### src/rtl/ps2_keyboard.sv
// PS/2 set-2 keyboard receiver with a US-layout ASCII translator (bit 7 set)
// and a two-register CPU read port: KBD data at address 0, KBDCR status at address 1.
module ps2_keyboard #(
  parameter int FILTER  = 8,
  parameter int TIMEOUT = 14000
) (
  input  logic       clk14,
  input  logic       rst,
  input  logic       enable,
  input  logic       address,
  input  logic       r_en,
  input  logic       ps2_clk,
  input  logic       ps2_data,
  output logic [7:0] dout,
  output logic       key_ready,
  output logic       frame_err
);
  localparam int FW = $clog2(FILTER + 1);
  localparam int TW = $clog2(TIMEOUT + 1);

  localparam logic [1:0] IDLE   = 2'd0;
  localparam logic [1:0] DATA   = 2'd1;
  localparam logic [1:0] PARITY = 2'd2;
  localparam logic [1:0] STOP   = 2'd3;

  logic [1:0]    clk_sync, dat_sync;
  logic          fclk, fall;
  logic [FW-1:0] fcnt;
  logic [1:0]    state;
  logic [2:0]    bcnt;
  logic [7:0]    shreg;
  logic          par;
  logic [TW-1:0] tcnt;
  logic          rx_valid;
  logic          brk, ext, shift;
  logic [7:0]    data_reg;
  logic [8:0]    xl;

  always_ff @(posedge clk14 or posedge rst) begin
    if (rst) begin
      clk_sync <= 2'b11;
      dat_sync <= 2'b11;
    end else begin
      clk_sync <= {clk_sync[0], ps2_clk};
      dat_sync <= {dat_sync[0], ps2_data};
    end
  end

  // fall is registered so the data sample happens one cycle after the filtered edge
  always_ff @(posedge clk14 or posedge rst) begin
    if (rst) begin
      fclk <= 1'b1;
      fcnt <= '0;
      fall <= 1'b0;
    end else begin
      fall <= 1'b0;
      if (clk_sync[1] != fclk) begin
        if (fcnt == FW'(FILTER - 1)) begin
          fclk <= clk_sync[1];
          fcnt <= '0;
          fall <= fclk;
        end else begin
          fcnt <= fcnt + FW'(1);
        end
      end else begin
        fcnt <= '0;
      end
    end
  end

  always_ff @(posedge clk14 or posedge rst) begin
    if (rst) begin
      state     <= IDLE;
      bcnt      <= '0;
      shreg     <= '0;
      par       <= 1'b0;
      tcnt      <= '0;
      rx_valid  <= 1'b0;
      frame_err <= 1'b0;
    end else begin
      rx_valid  <= 1'b0;
      frame_err <= 1'b0;
      if (fall) begin
        tcnt <= '0;
        case (state)
          IDLE: if (!dat_sync[1]) begin
            state <= DATA;
            bcnt  <= '0;
          end
          DATA: begin
            shreg <= {dat_sync[1], shreg[7:1]};
            bcnt  <= bcnt + 3'd1;
            if (bcnt == 3'd7) state <= PARITY;
          end
          PARITY: begin
            par   <= dat_sync[1];
            state <= STOP;
          end
          default: begin
            state <= IDLE;
            if (dat_sync[1] && (^{shreg, par})) rx_valid  <= 1'b1;
            else                                frame_err <= 1'b1;
          end
        endcase
      end else if (state != IDLE) begin
        if (tcnt == TW'(TIMEOUT - 1)) begin
          state <= IDLE;
          tcnt  <= '0;
        end else begin
          tcnt <= tcnt + TW'(1);
        end
      end
    end
  end

  // {hit, character}; character always carries bit 7
  function automatic logic [8:0] xlate(input logic [7:0] c, input logic sh);
    logic [6:0] a;
    logic       hit;
    a   = '0;
    hit = 1'b1;
    case (c)
      8'h1C: a = 7'h41; 8'h32: a = 7'h42; 8'h21: a = 7'h43; 8'h23: a = 7'h44;
      8'h24: a = 7'h45; 8'h2B: a = 7'h46; 8'h34: a = 7'h47; 8'h33: a = 7'h48;
      8'h43: a = 7'h49; 8'h3B: a = 7'h4A; 8'h42: a = 7'h4B; 8'h4B: a = 7'h4C;
      8'h3A: a = 7'h4D; 8'h31: a = 7'h4E; 8'h44: a = 7'h4F; 8'h4D: a = 7'h50;
      8'h15: a = 7'h51; 8'h2D: a = 7'h52; 8'h1B: a = 7'h53; 8'h2C: a = 7'h54;
      8'h3C: a = 7'h55; 8'h2A: a = 7'h56; 8'h1D: a = 7'h57; 8'h22: a = 7'h58;
      8'h35: a = 7'h59; 8'h1A: a = 7'h5A;
      8'h45: a = sh ? 7'h29 : 7'h30;
      8'h16: a = sh ? 7'h21 : 7'h31;
      8'h1E: a = sh ? 7'h40 : 7'h32;
      8'h26: a = sh ? 7'h23 : 7'h33;
      8'h25: a = sh ? 7'h24 : 7'h34;
      8'h2E: a = sh ? 7'h25 : 7'h35;
      8'h36: a = sh ? 7'h5E : 7'h36;
      8'h3D: a = sh ? 7'h26 : 7'h37;
      8'h3E: a = sh ? 7'h2A : 7'h38;
      8'h46: a = sh ? 7'h28 : 7'h39;
      8'h41: a = sh ? 7'h3C : 7'h2C;
      8'h49: a = sh ? 7'h3E : 7'h2E;
      8'h4A: a = sh ? 7'h3F : 7'h2F;
      8'h4C: a = sh ? 7'h3A : 7'h3B;
      8'h52: a = sh ? 7'h22 : 7'h27;
      8'h4E: a = sh ? 7'h5F : 7'h2D;
      8'h55: a = sh ? 7'h2B : 7'h3D;
      8'h29: a = 7'h20;
      8'h5A: a = 7'h0D;
      8'h66: a = 7'h5F;
      8'h76: a = 7'h1B;
      default: hit = 1'b0;
    endcase
    return {hit, 1'b1, a};
  endfunction

  assign xl = xlate(shreg, shift);

  // a latch later in this block overrides the read-clear in the same cycle
  always_ff @(posedge clk14 or posedge rst) begin
    if (rst) begin
      brk       <= 1'b0;
      ext       <= 1'b0;
      shift     <= 1'b0;
      data_reg  <= '0;
      key_ready <= 1'b0;
    end else begin
      if (enable && r_en && !address) key_ready <= 1'b0;
      if (rx_valid) begin
        if (shreg == 8'hF0) begin
          brk <= 1'b1;
        end else if (shreg == 8'hE0) begin
          ext <= 1'b1;
        end else begin
          brk <= 1'b0;
          ext <= 1'b0;
          if (!ext) begin
            if (shreg == 8'h12 || shreg == 8'h59) begin
              shift <= !brk;
            end else if (!brk && xl[8]) begin
              data_reg  <= xl[7:0];
              key_ready <= 1'b1;
            end
          end
        end
      end
    end
  end

  assign dout = address ? {key_ready, 7'b0} : data_reg;
endmodule

### config.mk
export PLATFORM = asap7
export DESIGN_NAME = ps2_keyboard
export DESIGN_NICKNAME = d
export VERILOG_FILES = /design/src/rtl/ps2_keyboard.sv
export SDC_FILE = /design/constraint.sdc
export NUM_CORES = 1
export LEC_CHECK = 0
export ABC_AREA = 1
export BUFFER_PORTS_ARGS = -buffer_cell BUFx2_ASAP7_75t_R
export CAP_MARGIN = 10
export CORE_UTILIZATION = 55
export CORNER = TC
export DETAILED_ROUTE_END_ITERATION = 8
export PLACE_DENSITY = 0.88
export SLEW_MARGIN = 20
export SYNTH_ARGS = -nofsm -noshare
export SYNTH_HDL_FRONTEND = slang
export SYNTH_SLANG_ARGS = --single-unit
### constraint.sdc
# times in ps, capacitances in fF
create_clock -name clk14 -period 350 [get_ports clk14]
set_input_delay 70 -clock clk14 [delete_from_list [all_inputs] [get_ports clk14]]
set_output_delay 70 -clock clk14 [all_outputs]
set_load 2 [all_outputs]
==> results.cfg, run 1 <==
[grt]
busiest_layer = M3
grt_util_m2_pct = 19.2
grt_pass1_vias = 4434
overflow = 0
grt_util_m3_pct = 20.1
m4_usage_pct = 1.84
grt_pass1_wl_um = 1980
grt_use_total_pct = 8.91
grt_max_degree = 30

[floorplan]
die-area_um2 = 168
core_area_um2 = 118
die_y_um = 13.0
ios = 17
initial_core_util_pct = 56.2
die_w_um = 13.0
rows = 40

[logic_synthesis]
async_flop_share_pct = 100
synth_cells = 548
synth_area_um2 = 66.2
yosysWarningCount = 1
synth_area_leaders = DFFASRHQNx1, NAND2x1, NOR2x1
synth_area_leader_cell = DFFASRHQNx1
synth_top_area_share_pct = 29.8
yosys-top-cells-count = NAND2x1, NOR2x1, INVx1, DFFASRHQNx1, AO21x1
ys_seq_area_share_pct = 29.8
ys_ff_latch = 52
ys_types = 34
yosys_most_used_dff = DFFASRHQNx1
synth.avg_cell_area_um2 = 0.121
yosysMostFrequentCell = NAND2x1

[hold_path]
hold_class = primary input to flop

[worst_setup_path]
cp.required_ps = 393
cp.arrival_ps = 380
crit_type = flop to flop
crit_top_cell = NOR2x1
endpoint_kind = flop
critPathMaxFanout = 8
startpoint_type = flop
slowest_stage = DFFASRHQNx1
worst_path_largest_cell_delay_ps = 66
crit_chain = BUFx3, INVx4, NOR2x1, NAND2x2, NOR2x1, NOR2x1, NAND2x1, NOR2x1, NAND3x1, NOR2x2, OAI21x1, NAND2x1

[timing]
rsz0062_at_grt = false
fmax_mhz = 2970
whs_ps = 5.61
drv_slew = 0
hold_violations = 0
fin_crit_sh_pct = 96.4
tightest_slew_ps = 134
tns_ps = 0
finalSetupViolCount = 0
post-route-min-period_ps = 337
slew_headroom_pct = 58.2
finClkSkew_ps = 4.59

[power_and_ir_drop]
power_frac_comb_pct = 12.7
internal_power_mw = 0.148
power_frac_seq_pct = 50.3
p_per_area_nw_per_um2 = 3070
p_leak_nw = 64.8
sw_frac_of_total_pct = 34.5
power_switching_mw = 0.0782
p_clk_share_pct = 37.0
peakVddDrop_v = 0.00165

[detailed_routing]
drt_iter0_drc = 63
dr.pass1.iters = 4
vias = 4674
wl_per_cell_um = 1.63
route.detailed.drc = 0
ant_nets = 0
wirelength_um = 1170
drt-vias-per-instance = 6.53

[clock_network]
clk_pin_slew_worst_paths_ps = 31
clk_latency_ps = 60
cts_tree = built
clock-sinks = 52
clockBufferDepth = 2
cts_buffers = 5
root_buffer = BUFx4
hold_buffers = 0
h-tree-depth = 2

[place]
place_area_um2 = 72.8
port_buffers = 16
gp_congestion = 0.624
dpl.hpwl_um = 983

[finish]
design_area_um2 = 73.9
n_antenna_cell = 0
syn2layout_area_growth_pct = 11.5
drive_above_1_share_pct = 18.6
fillCellCount = 563
largest_reg_flops = 14
num-nets-final = 643

[status]
status = finished clean

[job]
max_cap_violations = 0
==> final timing paths <==
| path | from | to | slack, ps | depth (start not counted) |
|---|---|---|---|---|
| max | shreg[4] | data_reg[4] | 13 | 12 |
| min | ps2_data | dat_sync[0] | 6 | 1 |
| max reg2reg | shreg[4] | data_reg[4] | 13 | 12 |
| max in group asynchronous | rst | tcnt[7] | 210 | 3 |
| min in group asynchronous | rst | key_ready | 35 | 2 |
| min reg2reg | clk_sync[0] | clk_sync[1] | 47 | 1 |
==> power by group through the flow <==
stage | logic (mW) | clock network [mW] | registers, mW
after floorplan | 0.0250 | 0 | 0.117
after global placement | 0.0279 | 0 | 0.117
after detailed placement | 0.0285 | 0 | 0.118
after CTS | 0.0287 | 0.0864 | 0.114
after global routing | 0.0309 | 0.0911 | 0.114
final | 0.0288 | 0.0837 | 0.114
==> per-layer routing <==
metal	vias to the layer above	wire length, um
M1	1856	-
M2	2581	408
M3	215	644
M4	22	89
M5	0	23
M6	0	0
M7	-	0
==> layout by cell type, fill, tap and decap left out, drive strengths merged, types with 10 or more instances in the layout <==
| cell type | instances |
|---|---|
| AND2 | 11 |
| AND3 | 30 |
| AO21 | 32 |
| AOI21 | 12 |
| BUF | 48 |
| DFFASRHQN | 52 |
| INV | 73 |
| NAND2 | 125 |
| NOR2 | 112 |
| OA21 | 10 |
| OAI21 | 21 |
| OR3 | 10 |
| TIEHI | 52 |
==> repair_timing <==
item                       4_1_cts  5_1_grt
gates resized for setup          1        1
pin swaps                        0        1
setup endpoints to repair        7        8
setup buffers                    1        1
==> cell families (layout without fill, tap and decap cells) <==
kind of cell	count (synthesis)	in the layout	share of synthesized area, %
simple gates	312	312	45.2
xor+xnor	10	10	2.42
flops	52	52	29.8
buf+inv	84	121	7.97
other cells	1	52	0.0660
compound gates	89	89	14.6
==> cell type report <==
class	instances	area [um^2]	area share, %
timing repair buffer	43	4.05	5.49
multi-input combinational	411	41.4	56.0
clock buffer	5	0.510	0.691
clock inverter	2	0.146	0.197
inverter	71	3.46	4.68
sequential	52	19.7	26.7
tie	52	2.27	3.08
tap	80	2.33	3.16
==> per-stage QoR <==
stage          util [%]  total power [mW]  std cells  setup slack (ps)
3_5_place_dp       61.8             0.146        707             -4.27
3_3_place_gp       61.8             0.145        707             0.772
2_1_floorplan         -             0.142        599              2.71
5_1_grt            62.7             0.236        716             0.299
4_1_cts            62.5             0.229        715              1.26
6_report           62.7             0.227        716              12.7
==> worst max-delay path: cells and delay by family (launching register included) <==
kind	cells	cell delay, ps
buf+inv	2	41
flops	1	66
compound gates	1	16
simple gates	9	193
No activity file was read; power rests on OpenSTA's default activity.
==> run 2: changes to the inputs <==
- CORE_UTILIZATION: 55 -> 47
- PLACE_DENSITY: 0.88 -> 0.79
==> run 2 against run 1 <==
Total power up 5.9%. Sequential share of layout area down 0.74 points. Critical endpoint is now data_reg[2]. First-iteration DRC count up 32%. Die area up 14%. Sequential power about the same. Flip-flop and latch count unchanged.
==> results.cfg, run 2 (synthesis gave the netlist of run 1 again) <==
[place]
dpl.hpwl_um = 986
gp_congestion = 0.558
port_buffers = 16
place_area_um2 = 73.2

[detailed_routing]
wl_per_cell_um = 1.64
drt-vias-per-instance = 6.34
ant_nets = 0
drt_iter0_drc = 83
wirelength_um = 1210
vias = 4684
dr.pass1.iters = 3
route.detailed.drc = 0

[floorplan]
rows = 43
initial_core_util_pct = 48.2
die_w_um = 13.9
die_y_um = 13.9
die-area_um2 = 192
core_area_um2 = 137
ios = 17

[timing]
hold_violations = 0
post-route-min-period_ps = 341
finalSetupViolCount = 0
slew_headroom_pct = 37.4
finClkSkew_ps = 6.39
tightest_slew_ps = 200
fmax_mhz = 2940
fin_crit_sh_pct = 97.3
drv_slew = 0
whs_ps = 16.9

[grt]
grt_util_m2_pct = 16.7
busiest_layer = M3
grt_pass1_wl_um = 2020
m4_usage_pct = 1.62
overflow = 0
grt_max_degree = 43
grt_pass1_vias = 4418
grt_use_total_pct = 7.92
grt_util_m3_pct = 18.1

[finish]
n_antenna_cell = 0
final_common_cell = NAND2x1
syn2layout_area_growth_pct = 14.7
drive_above_1_share_pct = 21.3
num-nets-final = 659
largest_reg_flops = 14
design_area_um2 = 76.0
layout_common_cells = NAND2x1, NOR2x1, INVx1

[worst_setup_path]
worst_path_largest_cell_delay_ps = 88
cp.arrival_ps = 387
endpoint_kind = flop
reg2reg_from = shreg[7]
crit_top_cell = NAND2x1
crit_family = simple AND/OR/NAND/NOR gates
startpoint_type = flop
startpoint = shreg[7]
crit_chain = AND2x4, NAND2x2, BUFx3, AOI21x1, NOR2x1, NAND2x1, INVx1, NAND3x1, NOR2x2, OAI21x1, NAND2x1
cp.required_ps = 396
crit_type = flop to flop
slowest_stage = DFFASRHQNx1
critPathMaxFanout = 11
worst-path-buf-inv = 2

[power_and_ir_drop]
peakVddDrop_v = 0.00192
p_leak_nw = 68.2
p_per_area_nw_per_um2 = 3160
finalPower_mw = 0.240

[clock_network]
clk_pin_slew_worst_paths_ps = 35
cts_buffers = 5
cts_tree = built
root_buffer = BUFx4
clock-sinks = 52
h-tree-depth = 2
clk_latency_ps = 64
clockBufferDepth = 2

[hold_path]
hold_class = primary input to flop
hp-start = ps2_data

[job]
max_cap_violations = 0

[status]
status = finished clean
## run 2: cell types whose count changed in the layout (fill, tap and decap cells not counted), sizes merged
cell,change
CKINVDC,+1
BUF,+16
## run 2: layout make-up
| type | count | area (um^2) |
|---|---|---|
| Fill cell | 702 | 61.3 |
| Multi-Input combinational cell | 411 | 41.6 |
| Sequential cell | 52 | 19.7 |
| Timing Repair Buffer | 59 | 5.37 |
| Inverter | 71 | 3.46 |
| Tap cell | 86 | 2.51 |
| Tie cell | 52 | 2.27 |
| Clock inverter | 3 | 0.525 |
| Clock buffer | 5 | 0.510 |
## run 2: power breakdown
group / internal, mW / switching [mW]
Combinational: 0.0105 / 0.0188
Sequential: 0.109 / 0.00463
Clock: 0.0320 / 0.0646
## run 2: repair_timing
item | in CTS | in global routing
pin swaps | 0 | 2
setup endpoints to repair | 7 | 8
gates resized for setup | 2 | 4
setup buffers | 1 | 12
endpoints found under the hold margin | 0 | 2
hold buffers | 0 | 2
## run 2: final timing paths
kind | to | slack, ps | depth (start not counted)
max in group asynchronous | data_reg[0] | 218 | 3
setup reg to reg | data_reg[2] | 9 | 11
hold / removal | dat_sync[0] | 17 | 2
setup / recovery | data_reg[2] | 9 | 11
hold reg to reg | dat_sync[1] | 46 | 1
min in group asynchronous | fall | 40 | 2
## run 2: metrics by stage
step / utilization [%] / setup WS, ps / setup TNS [ps] / instances
after floorplan: - / 2.71 / 0 / 599
after global placement: 53.3 / 3.32 / 0 / 716
after detailed placement: 53.3 / -3.51 / -18.4 / 716
after CTS: 54.2 / 4.88 / 0 / 725
after global routing: 55.3 / -0.747 / -2.38 / 739
final: 55.3 / 9.38 / 0 / 739
## run 2: worst register-to-register path, delay by kind of cell (launching register included)
| kind | cells | stage delay (ps) |
|---|---|---|
| compound gates | 2 | 27 |
| buf+inv | 2 | 44 |
| simple gates | 7 | 163 |
| flops | 1 | 88 |
## run 2: layer usage
layer  wire [um]  vias up
M1             -     1889
M2           433     2565
M3           681      214
M4            81       16
M5            17        0
M6             0        0
M7             0        -
==> run 3: changes to the inputs <==
- CORE_MARGIN: unset -> 1.5
==> run 3 against run 2 <==
Register-to-register slack got worse by 2 ps. Global-route usage shrank 1.3 points. Fmax down 0.57%. Via count down 0.79%. Utilization up 0.085 points. Hold slack better by 5.6 ps. Wire length down 3.2%. Flip-flop and latch count did not move. First-iteration DRC count up 1.2%. Non-clock buffer count is 4 higher. Clock skew shrank 1.5 ps. Sequential share of layout area about the same. Critical path type unchanged. Critical endpoint is now data_reg[5]. Largest cell class unchanged.
==> results.cfg, run 3 (synthesis gave the netlist of run 1 again) <==
[detailed_routing]
wirelength_um = 1170
ant_nets = 0
drt-vias-per-instance = 6.25
drt_iter0_drc = 84
vias = 4647
wl_per_cell_um = 1.58
wl_m2_um = 436
route.detailed.drc = 0
m3_length_um = 636
route.m4.wl_um = 83
dr.pass1.iters = 3

[floorplan]
initial_core_util_pct = 48.2
ios = 17
rows = 43
die-area_um2 = 221
core_area_um2 = 137
die_y_um = 14.9
die_w_um = 14.9

[power_and_ir_drop]
p_clk_share_pct = 40.4
p_leak_nw = 69.1
sw_frac_of_total_pct = 34.0
p_per_area_nw_per_um2 = 3160
power_switching_mw = 0.0819
power_frac_comb_pct = 12.2
peakVddDrop_v = 0.00175
internal_power_mw = 0.159
power_frac_seq_pct = 47.4

[timing]
post-route-min-period_ps = 343
fmax_mhz = 2920
setup_slack_ps = 7.42
fin_crit_sh_pct = 97.9
slew_headroom_pct = 54.9
finalSetupViolCount = 0
tns_ps = 0
hold_violations = 0
tightest_slew_ps = 144
finClkSkew_ps = 4.88
drv_slew = 0
whs_ps = 22.5

[hold_path]
whs_path_depth = 2
hp-start = ps2_data
hold_class = primary input to flop

[worst_setup_path]
reg2reg_from = shreg[6]
cp.arrival_ps = 387
crit_top_cell = NAND2x1
crit_chain = BUFx3, AND2x4, NAND2x2, BUFx6f, OAI22x1, NOR2x1, NAND2x1, NOR3x1, AOI21x1, BUFx3, NAND2x1, NAND2x1
critPathMaxFanout = 7
startpoint = shreg[6]
startpoint_type = flop
rr_worst_depth = 12
slowest_stage = DFFASRHQNx1
endpoint_kind = flop
worst_path_largest_cell_delay_ps = 73
crit_type = flop to flop
cp.required_ps = 395

[grt]
grt_max_degree = 32
grt_use_total_pct = 6.61
grt_pass1_wl_um = 1990
grt_pass1_vias = 4461
overflow = 0

[finish]
n_antenna_cell = 0
drive_above_1_share_pct = 21.5
layout_common_cells = NAND2x1, NOR2x1, INVx1
syn2layout_area_growth_pct = 14.9
largest_reg_flops = 14
num-nets-final = 663
design_area_um2 = 76.1
fin_util_pct = 55.4
final_common_cell = NAND2x1
fillCellCount = 714

[place]
port_buffers = 16
gp_congestion = 0.565
pre_cts_ws_ps = -8.34
place_area_um2 = 73.5
dpl.hpwl_um = 975

[clock_network]
clockBufferDepth = 2
clock-sinks = 52
h-tree-depth = 2
cts_tree = built
root_buffer = BUFx4
clk_latency_ps = 61
clk_pin_slew_worst_paths_ps = 29
cts_buffers = 5

[status]
status = finished clean

[job]
max_cap_violations = 0
[run 3: cell types whose count changed in the layout (fill, tap and decap cells not counted), sizes merged]
cell	previous run	this run
BUF	64	69
CKINVDC	1	0
[run 3: final timing paths]
kind / to / slack [ps]
worst max-delay path: data_reg[5] / 7
worst min-delay path: dat_sync[0] / 22
worst max register to register: data_reg[5] / 7
worst min register to register: dat_sync[1] / 47
max in group asynchronous: tcnt[11] / 212
min in group asynchronous: shift / 35
[run 3: metal layers]
layer	track usage (%)	share of wire, %
M7	0	0
M4	1.37	7.1
M2	14.2	37
M6	0	0
M3	14.7	54
M5	1.47	1.4
[run 3: metrics by stage]
step	instances	power (mW)
detailed placement	720	0.146
floorplan	599	0.142
finish	743	0.241
CTS	730	0.242
global route	743	0.251
global placement	720	0.145
[run 3: worst max-delay path: cells and delay by family, from the launching register on]
family / cells / cell delay, ps
simple gates: 7 / 133
flops: 1 / 73
buf+inv: 3 / 78
compound gates: 2 / 37
[run 3: area by class of cell]
| class | instances | area (um^2) | area share [%] |
|---|---|---|---|
| multi-input cells | 411 | 41.5 | 54.5 |
| repair buffers | 63 | 5.77 | 7.59 |
| tie cells | 52 | 2.27 | 2.99 |
| clock buffers | 6 | 0.685 | 0.901 |
| inverters | 71 | 3.46 | 4.54 |
| flip-flops and latches | 52 | 19.7 | 25.9 |
| well taps | 86 | 2.51 | 3.30 |
| clock inverters | 2 | 0.175 | 0.230 |
[run 3: power groups by stage]
| stage | clock network, mW | registers (mW) | logic [mW] |
|---|---|---|---|
| finish | 0.0973 | 0.114 | 0.0292 |
| global route | 0.105 | 0.114 | 0.0311 |
| floorplan | 0 | 0.117 | 0.0250 |
| CTS | 0.0995 | 0.114 | 0.0287 |
| global placement | 0 | 0.117 | 0.0279 |
| detailed placement | 0 | 0.118 | 0.0286 |
[run 3: what timing repair did]
item                                   CTS  global route
setup endpoints to repair                8             8
hold buffers                             0             2
setup buffers                            2            11
gates resized for setup                  1             3
endpoints found under the hold margin    0             2
pin swaps                                1             7
